<file path="src/rtl/ic_refill_ctrl.sv">
// Instruction-cache refill controller: fetches one block from memory into a
// local buffer, then streams it word by word to the cache under a grant.
module ic_refill_ctrl #(
  parameter int unsigned B = 64,
  parameter int unsigned W = 64
) (
  input  logic          clk_i,
  input  logic          reset_i,
  input  logic          ic_miss_i,
  input  logic [31:0]   miss_addr_i,
  output logic          mem_req_o,
  output logic [31:0]   mem_addr_o,
  input  logic          mem_ack_i,
  input  logic          mem_rvalid_i,
  input  logic [W-1:0]  mem_rdata_i,
  output logic          ic_repl_grant_o,
  output logic [W-1:0]  rep_word_o,
  output logic          refill_done_o,
  output logic          busy_o
);

  localparam int unsigned BEATS = (B * 8) / W;
  localparam int unsigned BW    = (BEATS > 1) ? $clog2(BEATS) : 1;
  localparam logic [BW-1:0] LAST_BEAT = BW'(BEATS - 1);
  localparam logic [31:0]   BLK_MASK  = ~32'(B - 1);

  typedef enum logic [2:0] {
    IDLE,
    REQ,
    FILL,
    STREAM,
    DONE
  } state_t;

  state_t         state, state_nxt;
  logic [BW-1:0]  beat, beat_nxt;
  logic [31:0]    addr, addr_nxt;
  logic           buf_we;
  logic [W-1:0]   buffer [BEATS];

  logic           req_nxt;
  logic [31:0]    mem_addr_nxt;
  logic           grant_nxt;
  logic [W-1:0]   word_nxt;
  logic           done_nxt;
  logic           busy_nxt;

  // Next state, beat/address bookkeeping and next-cycle output values
  always_comb begin
    state_nxt    = state;
    beat_nxt     = beat;
    addr_nxt     = addr;
    buf_we       = 1'b0;
    req_nxt      = 1'b0;
    mem_addr_nxt = '0;
    grant_nxt    = 1'b0;
    word_nxt     = '0;
    done_nxt     = 1'b0;
    busy_nxt     = 1'b0;

    case (state)
      IDLE: begin
        if (ic_miss_i) begin
          addr_nxt  = miss_addr_i & BLK_MASK;
          state_nxt = REQ;
        end
      end
      REQ: begin
        if (mem_ack_i) begin
          beat_nxt  = '0;
          state_nxt = FILL;
        end
      end
      FILL: begin
        if (mem_rvalid_i) begin
          buf_we = 1'b1;
          if (beat == LAST_BEAT) begin
            beat_nxt  = '0;
            state_nxt = STREAM;
          end else begin
            beat_nxt = beat + BW'(1);
          end
        end
      end
      STREAM: begin
        if (beat == LAST_BEAT) begin
          beat_nxt  = '0;
          state_nxt = DONE;
        end else begin
          beat_nxt = beat + BW'(1);
        end
      end
      DONE: begin
        state_nxt = IDLE;
      end
      default: begin
        state_nxt = IDLE;
      end
    endcase

    req_nxt      = (state_nxt == REQ);
    mem_addr_nxt = req_nxt ? addr_nxt : '0;
    grant_nxt    = (state_nxt == STREAM);
    done_nxt     = (state_nxt == DONE);
    busy_nxt     = (state_nxt != IDLE);
    // Single-beat blocks stream the word being written this very cycle
    if (grant_nxt) begin
      word_nxt = (buf_we && (beat == beat_nxt)) ? mem_rdata_i : buffer[beat_nxt];
    end
  end

  always_ff @(posedge clk_i) begin
    if (reset_i) begin
      state           <= IDLE;
      beat            <= '0;
      addr            <= '0;
      mem_req_o       <= 1'b0;
      mem_addr_o      <= '0;
      ic_repl_grant_o <= 1'b0;
      rep_word_o      <= '0;
      refill_done_o   <= 1'b0;
      busy_o          <= 1'b0;
    end else begin
      state           <= state_nxt;
      beat            <= beat_nxt;
      addr            <= addr_nxt;
      mem_req_o       <= req_nxt;
      mem_addr_o      <= mem_addr_nxt;
      ic_repl_grant_o <= grant_nxt;
      rep_word_o      <= word_nxt;
      refill_done_o   <= done_nxt;
      busy_o          <= busy_nxt;
    end
  end

  // Block buffer holds no reset; every entry is rewritten before it is streamed
  always_ff @(posedge clk_i) begin
    if (buf_we) begin
      buffer[beat] <= mem_rdata_i;
    end
  end

endmodule

</file>
<file path="config.mk">
export PLATFORM = asap7
export DESIGN_NAME = ic_refill_ctrl
export DESIGN_NICKNAME = d
export VERILOG_FILES = /design/src/rtl/ic_refill_ctrl.sv
export SDC_FILE = /design/constraint.sdc
export NUM_CORES = 1
export LEC_CHECK = 0
export BUFFER_PORTS_ARGS = -buffer_cell BUFx4_ASAP7_75t_R
export CORE_MARGIN = 1
export CORE_UTILIZATION = 55
export CORNER = TC
export CTS_CLUSTER_SIZE = 28
export DETAILED_ROUTE_END_ITERATION = 8
export PLACE_DENSITY = 0.76
export SLEW_MARGIN = 15
export SYNTH_ARGS = -nofsm -noshare
export SYNTH_HDL_FRONTEND = slang
export SYNTH_SLANG_ARGS = --single-unit
</file>
<file path="constraint.sdc">
# times in ps, capacitances in fF
create_clock -name clk_i -period 640 [get_ports clk_i]
set_input_delay 128 -clock clk_i [delete_from_list [all_inputs] [get_ports clk_i]]
set_output_delay 128 -clock clk_i [all_outputs]
set_load 10 [all_outputs]
</file>
== Word-level counts from Yosys, hierarchy flattened ==
Memory sizes are Yosys's and may differ from the RTL's. A register that Yosys moved wholly into a read port is not among the register bits.
Cells that the tools add are included.

* Add/sub/neg operators: 1
* Equal/unequal tests: 7
* Multiplexer cells: 16
* Bitwise operators: 2
* Reduce and logical (&&, ||, !) cells: 4

{| class="wikitable"
|+ Operators with widths
! kind !! number
|-
| $mux W32 || 2
|-
| $mux W3 || 8
|-
| $pmux W3 S4 || 1
|-
| $eq A3 B2 Y1 const B || 3
|-
| $pmux W3 S3 || 1
|-
| $eq A3 B1 Y1 const B || 2
|-
| $eq A3 B3 Y1 const B || 2
|-
| $mux W1 || 4
|-
| $reduce_or A2 Y1 || 2
|-
| $add A3 B1 Y3 const B || 1
|-
| $logic_not A3 Y1 || 1
|-
| $reduce_bool A3 Y1 || 1
|-
| $not A1 Y1 || 2
|}

* Bits in registers: 74
* Memory bits (writable): 512
* Bits of input ports: 101
* Output and inout port bits: 100
* Memories: 1

{| class="wikitable"
|+ Memories
! memory !! words !! bits a word !! read ports !! clocked after memory_dff !! wr ports !! line !! RTL
|-
| buffer || 8 || 64 || 1 || 1 || 1 || 39 || <nowiki>logic [W-1:0] buffer [BEATS];</nowiki>
|}

== Depth between registers and ports, before layout ==
Gate-level depths: netlist (run 1).

* Depth after elaboration: 7
* Mapped depth: 9
* Mapped depth without buffers: 7

== Worst setup path before layout (run 1) ==
OpenSTA, ideal clock, no wires.

* Path kind: input to register
* Start: input mem_rvalid_i
* End: register rep_word_o[38] (read register of buffer)
* Library setup time: 21.5 ps
* Data arrival time: 323.5 ps
* Required time: 618.5 ps
* Path slack: 295.0 ps
* Stages on the path: 8
* Buffers on the path: 2
* Cell sequence: INVx1 -> AO211x2 -> BUFx3 -> BUFx2 -> AOI221x1 -> AO221x1 -> OA21x2 -> OAI22x1

* Word-level cells in the longest chain between the ends: 5
* Elaborated cells between the ends (all ways): 7

{| class="wikitable"
|+ Ends and longest elaborated chain
! element !! line !! RTL
|-
| start: declaration || 14 || <nowiki>input logic mem_rvalid_i,</nowiki>
|-
| $mux W3 || 75 || <nowiki>if (mem_rvalid_i) begin</nowiki>
|-
| $pmux W3 S4 || 61 || <nowiki>case (state)</nowiki>
|-
| $eq A3 B2 Y1 || 103 || <nowiki>grant_nxt = (state_nxt == STREAM);</nowiki>
|-
| $not A1 Y1 (no source line) || - ||
|-
| $reduce_or A2 Y1 (no source line) || - ||
|-
| end: declaration || 17 || <nowiki>output logic [W-1:0] rep_word_o,</nowiki>
|}

Several ways; a longest one is shown, not always the timed one.
A chain may end at the register's enable or synchronous reset.

== Worst setup path in the final report (run 1) ==
* Start: register beat[0]
* End: register rep_word_o[16] (read register of buffer)

* Word-level cells in the longest chain between the ends: 7
* Elaborated cells between the ends (all ways): 13

{| class="wikitable"
|+ Ends and longest elaborated chain
! element !! line !! RTL
|-
| start: declaration || 36 || <nowiki>logic [BW-1:0] beat, beat_nxt;</nowiki>
|-
| start signal: assignment || 125 || <nowiki>beat <= beat_nxt;</nowiki>
|-
| $eq A3 B3 Y1 || 77, 86 ||
|-
| $mux W3 || 77 || <nowiki>if (beat == LAST_BEAT) begin</nowiki>
|-
| $mux W3 || 75 ||
|-
| $pmux W3 S4 || 61 ||
|-
| $eq A3 B2 Y1 || 103 ||
|-
| $not A1 Y1 (no source line) || - ||
|-
| $reduce_or A2 Y1 (no source line) || - ||
|}

Several ways; a longest one is shown, not always the timed one.

==> results.cfg, run 1 <==
[logic_synthesis]
ys.flop_type = DFFHQNx1
synth.largest_area_cell = DFFHQNx1
synth_nets = 3209
synth_cell_types = 30
synthesis.area_sq_um = 429
synth-seq-area-share_pct = 44.1
synth_top_area_share_pct = 44.1
synth_area_per_cell_sq_um = 0.138
synthCells = 3108
ys_top_cells_by_area = DFFHQNx1 (44%), AO21x1 (11%), NOR2x1 (9.4%)
async_reset_ff_share_pct = 0
ys_warn_count = 1
synth-seq-cells = 649

[die]
die_area_sq_um = 896
die_x_microns = 29.9
die_h_microns = 29.9
rows = 103
ioPinCount = 201
core_sq_um = 775
start_util_pct = 55.4

[global_routing]
track_usage_pct = 12.4
grt_pass1_vias = 27100
grt_pass1_wl_mm = 14.5
grt_max_degree = 173
grt-ovfl-total = 0

[sta]
fmax_mhz = 2080
tightest_slew_ps = 338
max_slew_margin_pct = -5.68
fin_tns_setup_ps = 0
min_period_over_period_pct = 75.3
finClkSkew_ps = 9.82
hold_viol_final = 0
layout_setup_ws_ps = 158
drv_slew = 52
fin_crit_ps = 482
setup_violations = 0
rsz0062_at_grt = false

[run]
max_cap_violations = 0

[worst_setup_path]
cp_data_arrival_time_ps = 562
path_class = reg2reg
rr_startpoint = beat[0]$_SDFF_PP0_
crit_path_top_delay_cell = DFFHQNx3
crit_path_max_fanout = 135
end_kind = register
worst_path_most_repeated_cell = BUFx6f
r2r_end = rep_word_o[16]$_SDFF_PP0_
cp-start-kind = register
cp.required_ps = 720
critPathCapture = rep_word_o[16]$_SDFF_PP0_
cp-startpoint = beat[0]$_SDFF_PP0_
worstPathCellList = BUFx6f > XNOR2x2 > OR2x2 > NAND2x1 > BUFx6f > OA21x2 > OAI22x1
reg2reg_depth = 7
rrSetupSlack_ps = 158
max_stage_delay_ps = 86

[place]
place_ws_ps = 138
dpl.hpwl_mm = 4.75
io_buffer_count = 194
dp.cells = 3243
place.gp.congestion = 0.550

[detailed_routing]
firstDrtPassIters = 5
wirelength_mm = 9.55
postRouteAntennaNets = 0
first_iter_violations = 1184
drc_errors = 0
route.vias.total = 29300
wl_per_cell_microns = 2.89
viasPerCell = 8.85

[final_layout]
final_cell_mix = DFFHQNx1 (648), AO21x1 (514), NOR2x1 (462)
finalNetCount = 3127
fin_util_pct = 58.2
multi_input_area_sq_um = 202
diodes = 0
seqCellArea_sq_um = 189
layout-drive-gt1-share_pct = 20.7
final_cells = 3310
syn_to_final_growth_pct = 5.11
final_common_cell = DFFHQNx1
fill_cells = 3732

[power_and_ir_drop]
power.density_nw_per_um2 = 6280
fin_total_pwr_mw = 2.83
comb_power_share_pct = 17.7
ir_worst_vdd_mv = 2.92
seqPwrFrac_pct = 50.1
internal_power_mw = 2.12
sw_frac_of_total_pct = 25.2
power.share.clock_pct = 32.2
p_sw_mw = 0.713
leakage_nw = 427

[status]
outcome = complete, but fails checks
violations = max-slew violations

[clock_network]
cts_tree = built
cts_buffers = 37
clock_latency_ps = 95
cts.sinks = 649
cts-resized-gates = 0
hold_buffers = 0
clkSlewWorstSetupHoldPaths_ps = 17
htree_levels = 2
cts_buffer_depth = 3
cts_setup_buffers = 0
cts_root_buffer = BUFx8

[hold_path]
hp-class = in2reg
## synthesized netlist by cell type, types with 22 or more instances
cell        n
OAI22x1    64
BUFx3      22
OA211x2    29
BUFx2     326
AO21x1    516
DFFHQNx1  649
AOI221x1  128
INVx1     234
AND2x2     30
OA21x2    258
AND3x1     71
NAND2x1    31
NOR2x1    462
AO221x1   256
## stage by stage
stage               cell area (sq um)  hold slack, ps
floorplan                         429            55.0
global placement                  435            57.0
detailed placement                435            57.7
CTS                               450            48.7
global route                      451            47.0
finish                            451            54.5
## worst max-delay path: cells and delay by family, from the launching register on
family | cells | cell delay [ps]
compound gates | 2 | 69
buf+inv | 2 | 138
xor+xnor | 1 | 61
simple gates | 2 | 43
flops | 1 | 86
## routing by layer
layer / vias to the layer above / track usage, % / wire length (microns)
M7: - / 0 / 0
M6: 0 / 0 / 0
M5: 4 / 2.23 / 261
M4: 239 / 3.57 / 1410
M3: 2440 / 25.3 / 4560
M2: 15800 / 29.2 / 3320
M1: 10800 / - / -
## worst min-delay path by stage
stage / start / endpoint / slack [ps] / cells after the start
6_report: reset_i / beat[2]$_SDFF_PP0_ / 55 / 2
5_1_grt: reset_i / beat[2]$_SDFF_PP0_ / 47 / 2
4_1_cts: reset_i / beat[2]$_SDFF_PP0_ / 49 / 2
3_5_place_dp: addr[4]$_SDFF_PP0_ / addr[4]$_SDFF_PP0_ / 58 / 1
3_3_place_gp: addr[1]$_SDFF_PP0_ / addr[1]$_SDFF_PP0_ / 57 / 1
2_1_floorplan: addr[0]$_SDFF_PP0_ / mem_addr_o[0]$_SDFF_PP0_ / 55 / 1
## flip-flops by register name (all words and copies together) (netlist names)
name and count:
buffer 512, rep_word_o 64, addr 32, mem_addr_o 32, beat 3, state 2
busy_o 1, ic_repl_grant_o 1, mem_req_o 1, refill_done_o 1
## cell families after synthesis
| logic type | after synthesis | synth area share, % |
|---|---|---|
| xor+xnor | 1 | 0.0374 |
| compound gates | 1255 | 34.5 |
| flops | 649 | 44.1 |
| buf+inv | 595 | 8.92 |
| simple gates | 608 | 12.4 |
## power groups by stage
stage | combinational (mW) | clock [mW] | sequential (mW)
final | 0.502 | 0.913 | 1.42
after global routing | 0.521 | 0.951 | 1.42
after CTS | 0.498 | 0.918 | 1.42
after detailed placement | 0.496 | 0 | 1.46
after global placement | 0.490 | 0 | 1.46
after floorplan | 0.442 | 0 | 1.45
## cell type report
cell class	count	area share, %
clock buffers	58	3.27
multi-input cells	1864	44.7
flip-flops and latches	649	41.9
clock inverters	7	0.181
inverters	238	2.32
well taps	258	1.67
repair buffers	236	5.89
(Power assumes the default switching activity.)
==> inputs of run 2 (changes only) <==
PLACE_DENSITY = 0.79   (was 0.76)
clock period = 422 ps   (was 640 ps; I/O delays follow)
==> run 2 against run 1 <==
The flow now finishes without violations. Power is 49% higher. Non-clock buffer count is 29 higher. Fmax is 19% higher. Clock power is 43% higher. Die area stayed put. Clock skew is 0.59 ps higher. Global-route usage hardly changed. Critical endpoint is now rep_word_o[12]$_SDFF_PP0_. Largest cell class unchanged.
==> results.cfg, run 2 (same netlist as run 1, synthesis figures left out) <==
[detailed_routing]
firstDrtPassIters = 5
postRouteAntennaNets = 0
viasPerCell = 8.79
route.vias.total = 29300
drc_errors = 0
wirelength_mm = 9.48
wl_per_cell_microns = 2.84
first_iter_violations = 1185

[final_layout]
syn_to_final_growth_pct = 5.90
diodes = 0
stdcell_area_sq_um = 455
largest_register_ffs = 512
layout-drive-gt1-share_pct = 21.4
final_common_cell = DFFHQNx1
top_regs = buffer x512, rep_word_o x64
top_register = buffer
final_cell_mix = DFFHQNx1 (648), AO21x1 (514), NOR2x1 (462)
finalNetCount = 3156
fin_util_pct = 58.7

[power_and_ir_drop]
sw_frac_of_total_pct = 25.4
ir_worst_vdd_mv = 4.19
power.density_nw_per_um2 = 9290
leakage_nw = 437
p_sw_mw = 1.07
power.share.clock_pct = 30.9
seqPwrFrac_pct = 50.9
internal_power_mw = 3.15
comb_power_share_pct = 18.2

[worst_setup_path]
end_kind = register
crit_path_max_fanout = 117
worstPathCellList = INVx3 > OA211x2 > BUFx10 > AO221x1 > OA21x2 > OA21x2 > OAI22x1
max_stage_delay_ps = 80
cp_data_arrival_time_ps = 478
cp.required_ps = 495
cp-start-kind = register
crit_path_top_delay_cell = DFFHQNx1
path_class = reg2reg
worst_path_most_repeated_cell = OA21x2

[sta]
hold_viol_final = 0
drv_slew = 0
fin_crit_ps = 405
setup_violations = 0
rsz0062_at_grt = false
min_period_over_period_pct = 96.0
tightest_slew_ps = 251
fin_tns_setup_ps = 0
fmax_mhz = 2470
max_slew_margin_pct = 21.5
finClkSkew_ps = 10.4

[clock_network]
clkSlewWorstSetupHoldPaths_ps = 18
cts_buffer_depth = 3
cts_tree = built
cts_buffers = 37
cts-resized-gates = 0
cts_setup_buffers = 0
clock_latency_ps = 94
cts.sinks = 649
htree_levels = 2
cts_root_buffer = BUFx8
hold_buffers = 0

[global_routing]
track_usage_pct = 12.3
grt_pass1_vias = 27600
grt_pass1_wl_mm = 14.5
grt-ovfl-total = 0
grt_max_degree = 119

[run]
max_cap_violations = 0

[die]
die_area_sq_um = 896
start_util_pct = 55.4
die_h_microns = 29.9
ioPinCount = 201
die_x_microns = 29.9
core_sq_um = 775
rows = 103

[place]
post_dp_cell_area_sq_um = 440
place.gp.congestion = 0.562
io_buffer_count = 194
dpl.hpwl_mm = 5.17

[status]
outcome = completed

[hold_path]
hp-class = in2reg
run 2: cell types whose count changed in the layout (fill, tap and decap cells not counted), sizes merged:
cell	before	now
INV	245	246
BUF	294	318
CKINVDC	0	1
run 2: layout make-up:
type,instances,area [sq um]
sequential,649,189
timing repair buffer,265,31.1
clock buffer,53,13.4
tap,258,7.52
fill,3493,320
multi-input combinational,1864,202
clock inverter,9,1.02
inverter,238,10.5
run 2: metal layers:
layer / vias to the layer above / wire length, microns / GRT usage, %
M7: - / 0 / 0
M4: 256 / 1470 / 4.01
M1: 10900 / - / -
M6: 0 / 0 / 0
M2: 15600 / 3180 / 28.6
M5: 4 / 263 / 2.12
M3: 2572 / 4570 / 25.3
run 2: power by group through the flow:
stage	Combinational [mW]	Sequential [mW]	Clock, mW
floorplan	0.670	2.20	0
global placement	0.753	2.21	0
detailed placement	0.761	2.21	0
CTS	0.765	2.16	1.31
global route	0.798	2.16	1.36
finish	0.768	2.15	1.31
run 2: worst paths after layout:
kind,from,end,slack [ps],cells after the start
hold reg to reg,addr[5]$_SDFF_PP0_,mem_addr_o[5]$_SDFF_PP0_,52,1
setup / recovery,state[1]$_SDFF_PP0_,rep_word_o[12]$_SDFF_PP0_,17,7
hold / removal,reset_i,beat[2]$_SDFF_PP0_,11,2
setup reg to reg,state[1]$_SDFF_PP0_,rep_word_o[12]$_SDFF_PP0_,17,7
run 2: metrics by stage:
step                      setup WS, ps  std cells  hold WS [ps]  power [mW]
after global routing              24.0       3336          3.53        4.31
final                             16.9       3336          11.0        4.23
after CTS                         45.8       3336          5.86        4.23
after detailed placement          39.9       3274          56.4        2.97
after floorplan                   91.3       3108          55.0        2.87
after global placement            42.2       3274          57.1        2.96
run 2: worst max-delay path: cells and delay by family, from the launching register on:
kind,cells,cell delay (ps)
AOI/OAI and AO/OA,5,169
DFF,1,80
buffers and inverters,2,68
==> inputs of run 3 (changes only) <==
CELL_PAD_IN_SITES_DETAIL_PLACEMENT = 0   (was not set)
CELL_PAD_IN_SITES_GLOBAL_PLACEMENT = 2   (was not set)
CORE_MARGIN = 2   (was 1)
CORE_UTILIZATION = 38   (was 55)
PLACE_DENSITY = 0.8   (was 0.79)
==> run 3 against run 2 <==
Wire length grew 12%. Combinational power grew 0.5%. Sequential power is essentially flat. Cell count grew 1.4%. Power grew 2.8%. Clock power grew 8%. Largest power group unchanged. Die area grew 58%. Register-to-register slack lost 9 ps. First-iteration DRC count shrank 5.0%. Flip-flop and latch count is the same.
==> results.cfg, run 3 (same netlist as run 1, synthesis figures left out) <==
[detailed_routing]
m3_length_mm = 4.92
drc_errors = 0
route.vias.total = 29200
first_iter_violations = 1126
dr_wl_m4_mm = 1.33
wirelength_mm = 10.6
viasPerCell = 8.64
wl_per_cell_microns = 3.14
wl_m2_mm = 4.09
firstDrtPassIters = 5
postRouteAntennaNets = 0

[global_routing]
grt_pass1_vias = 27000
grt_pass1_wl_mm = 15.7
grt-ovfl-total = 0
track_usage_pct = 8.71
grt_max_degree = 112

[hold_path]
hp-class = in2reg

[clock_network]
htree_levels = 2
clkSlewWorstSetupHoldPaths_ps = 21
cts.sinks = 649
cts_buffer_depth = 3
cts-resized-gates = 0
cts_tree = built
clock_latency_ps = 100
cts_root_buffer = BUFx8
cts_buffers = 38

[sta]
setup_violations = 0
layout_setup_ws_ps = 7.76
hold_viol_final = 0
rsz0062_at_grt = false
min_period_over_period_pct = 98.2
fin_crit_ps = 414
max_slew_margin_pct = 11.6
drv_slew = 0
fmax_mhz = 2410
fin_tns_setup_ps = 0
finClkSkew_ps = 9.40
tightest_slew_ps = 283

[die]
die_area_sq_um = 1410
die_h_microns = 37.6
start_util_pct = 38.6
core_sq_um = 1110
rows = 123
ioPinCount = 201
die_x_microns = 37.6

[power_and_ir_drop]
power.share.clock_pct = 32.7
internal_power_mw = 3.24
sw_frac_of_total_pct = 25.3
leakage_nw = 439
comb_power_share_pct = 17.8
ir_worst_vdd_mv = 3.64
seqPwrFrac_pct = 49.5
power.density_nw_per_um2 = 9490
p_sw_mw = 1.10

[final_layout]
top_regs = buffer x512, rep_word_o x64
final_common_cell = DFFHQNx1
layout-drive-gt1-share_pct = 21.3
diodes = 0
syn_to_final_growth_pct = 6.56
final_cell_mix = DFFHQNx1 (648), AO21x1 (514), NOR2x1 (462)
finalNetCount = 3147
fill_cells = 5010
top_register = buffer
largest_register_ffs = 512

[worst_setup_path]
crit_path_max_fanout = 111
cp_data_arrival_time_ps = 489
cp-start-kind = register
cp.required_ps = 497
end_kind = register
path_class = reg2reg

[place]
place.gp.congestion = 0.531
io_buffer_count = 194
dpl.hpwl_mm = 5.58
place_ws_ps = 21.9

[run]
max_cap_violations = 0

[status]
outcome = completed
[run 3: cell types whose count changed in the layout (fill, tap and decap cells not counted)]
cell,change
BUFx6f,-12
BUFx24,+5
BUFx3,-3
INVx5,-3
BUFx16f,+2
BUFx2,+2
BUFx4f,+2
INVx8,+2
BUFx10,+1
[run 3: area by class of cell]
type                       count  area, sq um  area share (%)
multi-input combinational   1864          202            44.1
sequential                   649          189            41.4
timing repair buffer         255         30.7            6.70
clock buffer                  60         15.3            3.34
inverter                     238         10.5            2.29
tap                          308         8.98            1.96
clock inverter                 8         1.01           0.220
[run 3: timing repair]
item / in CTS / in global routing
hold buffers: 1 / 0
setup buffers: 0 / 0
endpoints found under the hold margin: 1 / 0
[run 3: worst paths after layout]
kind                                           from                        to  slack, ps  cells after the start
worst min register to register   addr[1]$_SDFF_PP0_  mem_addr_o[1]$_SDFF_PP0_         58                      1
worst max-delay path            state[1]$_SDFF_PP0_  rep_word_o[0]$_SDFF_PP0_          8                      7
worst max register to register  state[1]$_SDFF_PP0_  rep_word_o[0]$_SDFF_PP0_          8                      7
worst min-delay path                mem_rdata_i[52]   buffer[1][52]$_DFFE_PP_         16                      2
[run 3: power by group through the flow]
stage          logic, mW  clock network [mW]  registers [mW]
2_1_floorplan      0.670                   0            2.20
3_3_place_gp       0.763                   0            2.21
3_5_place_dp       0.768                   0            2.21
4_1_cts            0.771                1.44            2.15
5_1_grt            0.806                1.49            2.15
6_report           0.772                1.42            2.15
[run 3: stage by stage]
step | util [%] | power (mW) | area [sq um] | cells | hold WS, ps
4_1_cts | 41.1 | 4.36 | 458 | 3382 | 10.5
2_1_floorplan | - | 2.87 | 429 | 3108 | 55.0
3_5_place_dp | 39.6 | 2.98 | 441 | 3313 | 57.7
3_3_place_gp | 39.6 | 2.97 | 441 | 3313 | 56.9
5_1_grt | 41.1 | 4.45 | 458 | 3382 | 9.28
6_report | 41.1 | 4.34 | 458 | 3382 | 16.4
[run 3: critical path, stage by stage (launching register included)]
cell,delay [ps]
DFFHQNx1,79
INVx3,23
OA211x2,50
BUFx10,43
AO221x1,64
OA21x2,20
OA21x2,25
OAI22x1,13
[run 3: layer usage]
metal | share of wire (%) | track usage [%] | vias up
M6 | 0.094 | 0 | 0
M4 | 13 | 3.17 | 219
M1 | - | - | 10800
M3 | 46 | 17.2 | 2054
M5 | 2.4 | 1.38 | 6
M7 | 0 | 0 | -
M2 | 39 | 20.6 | 16100
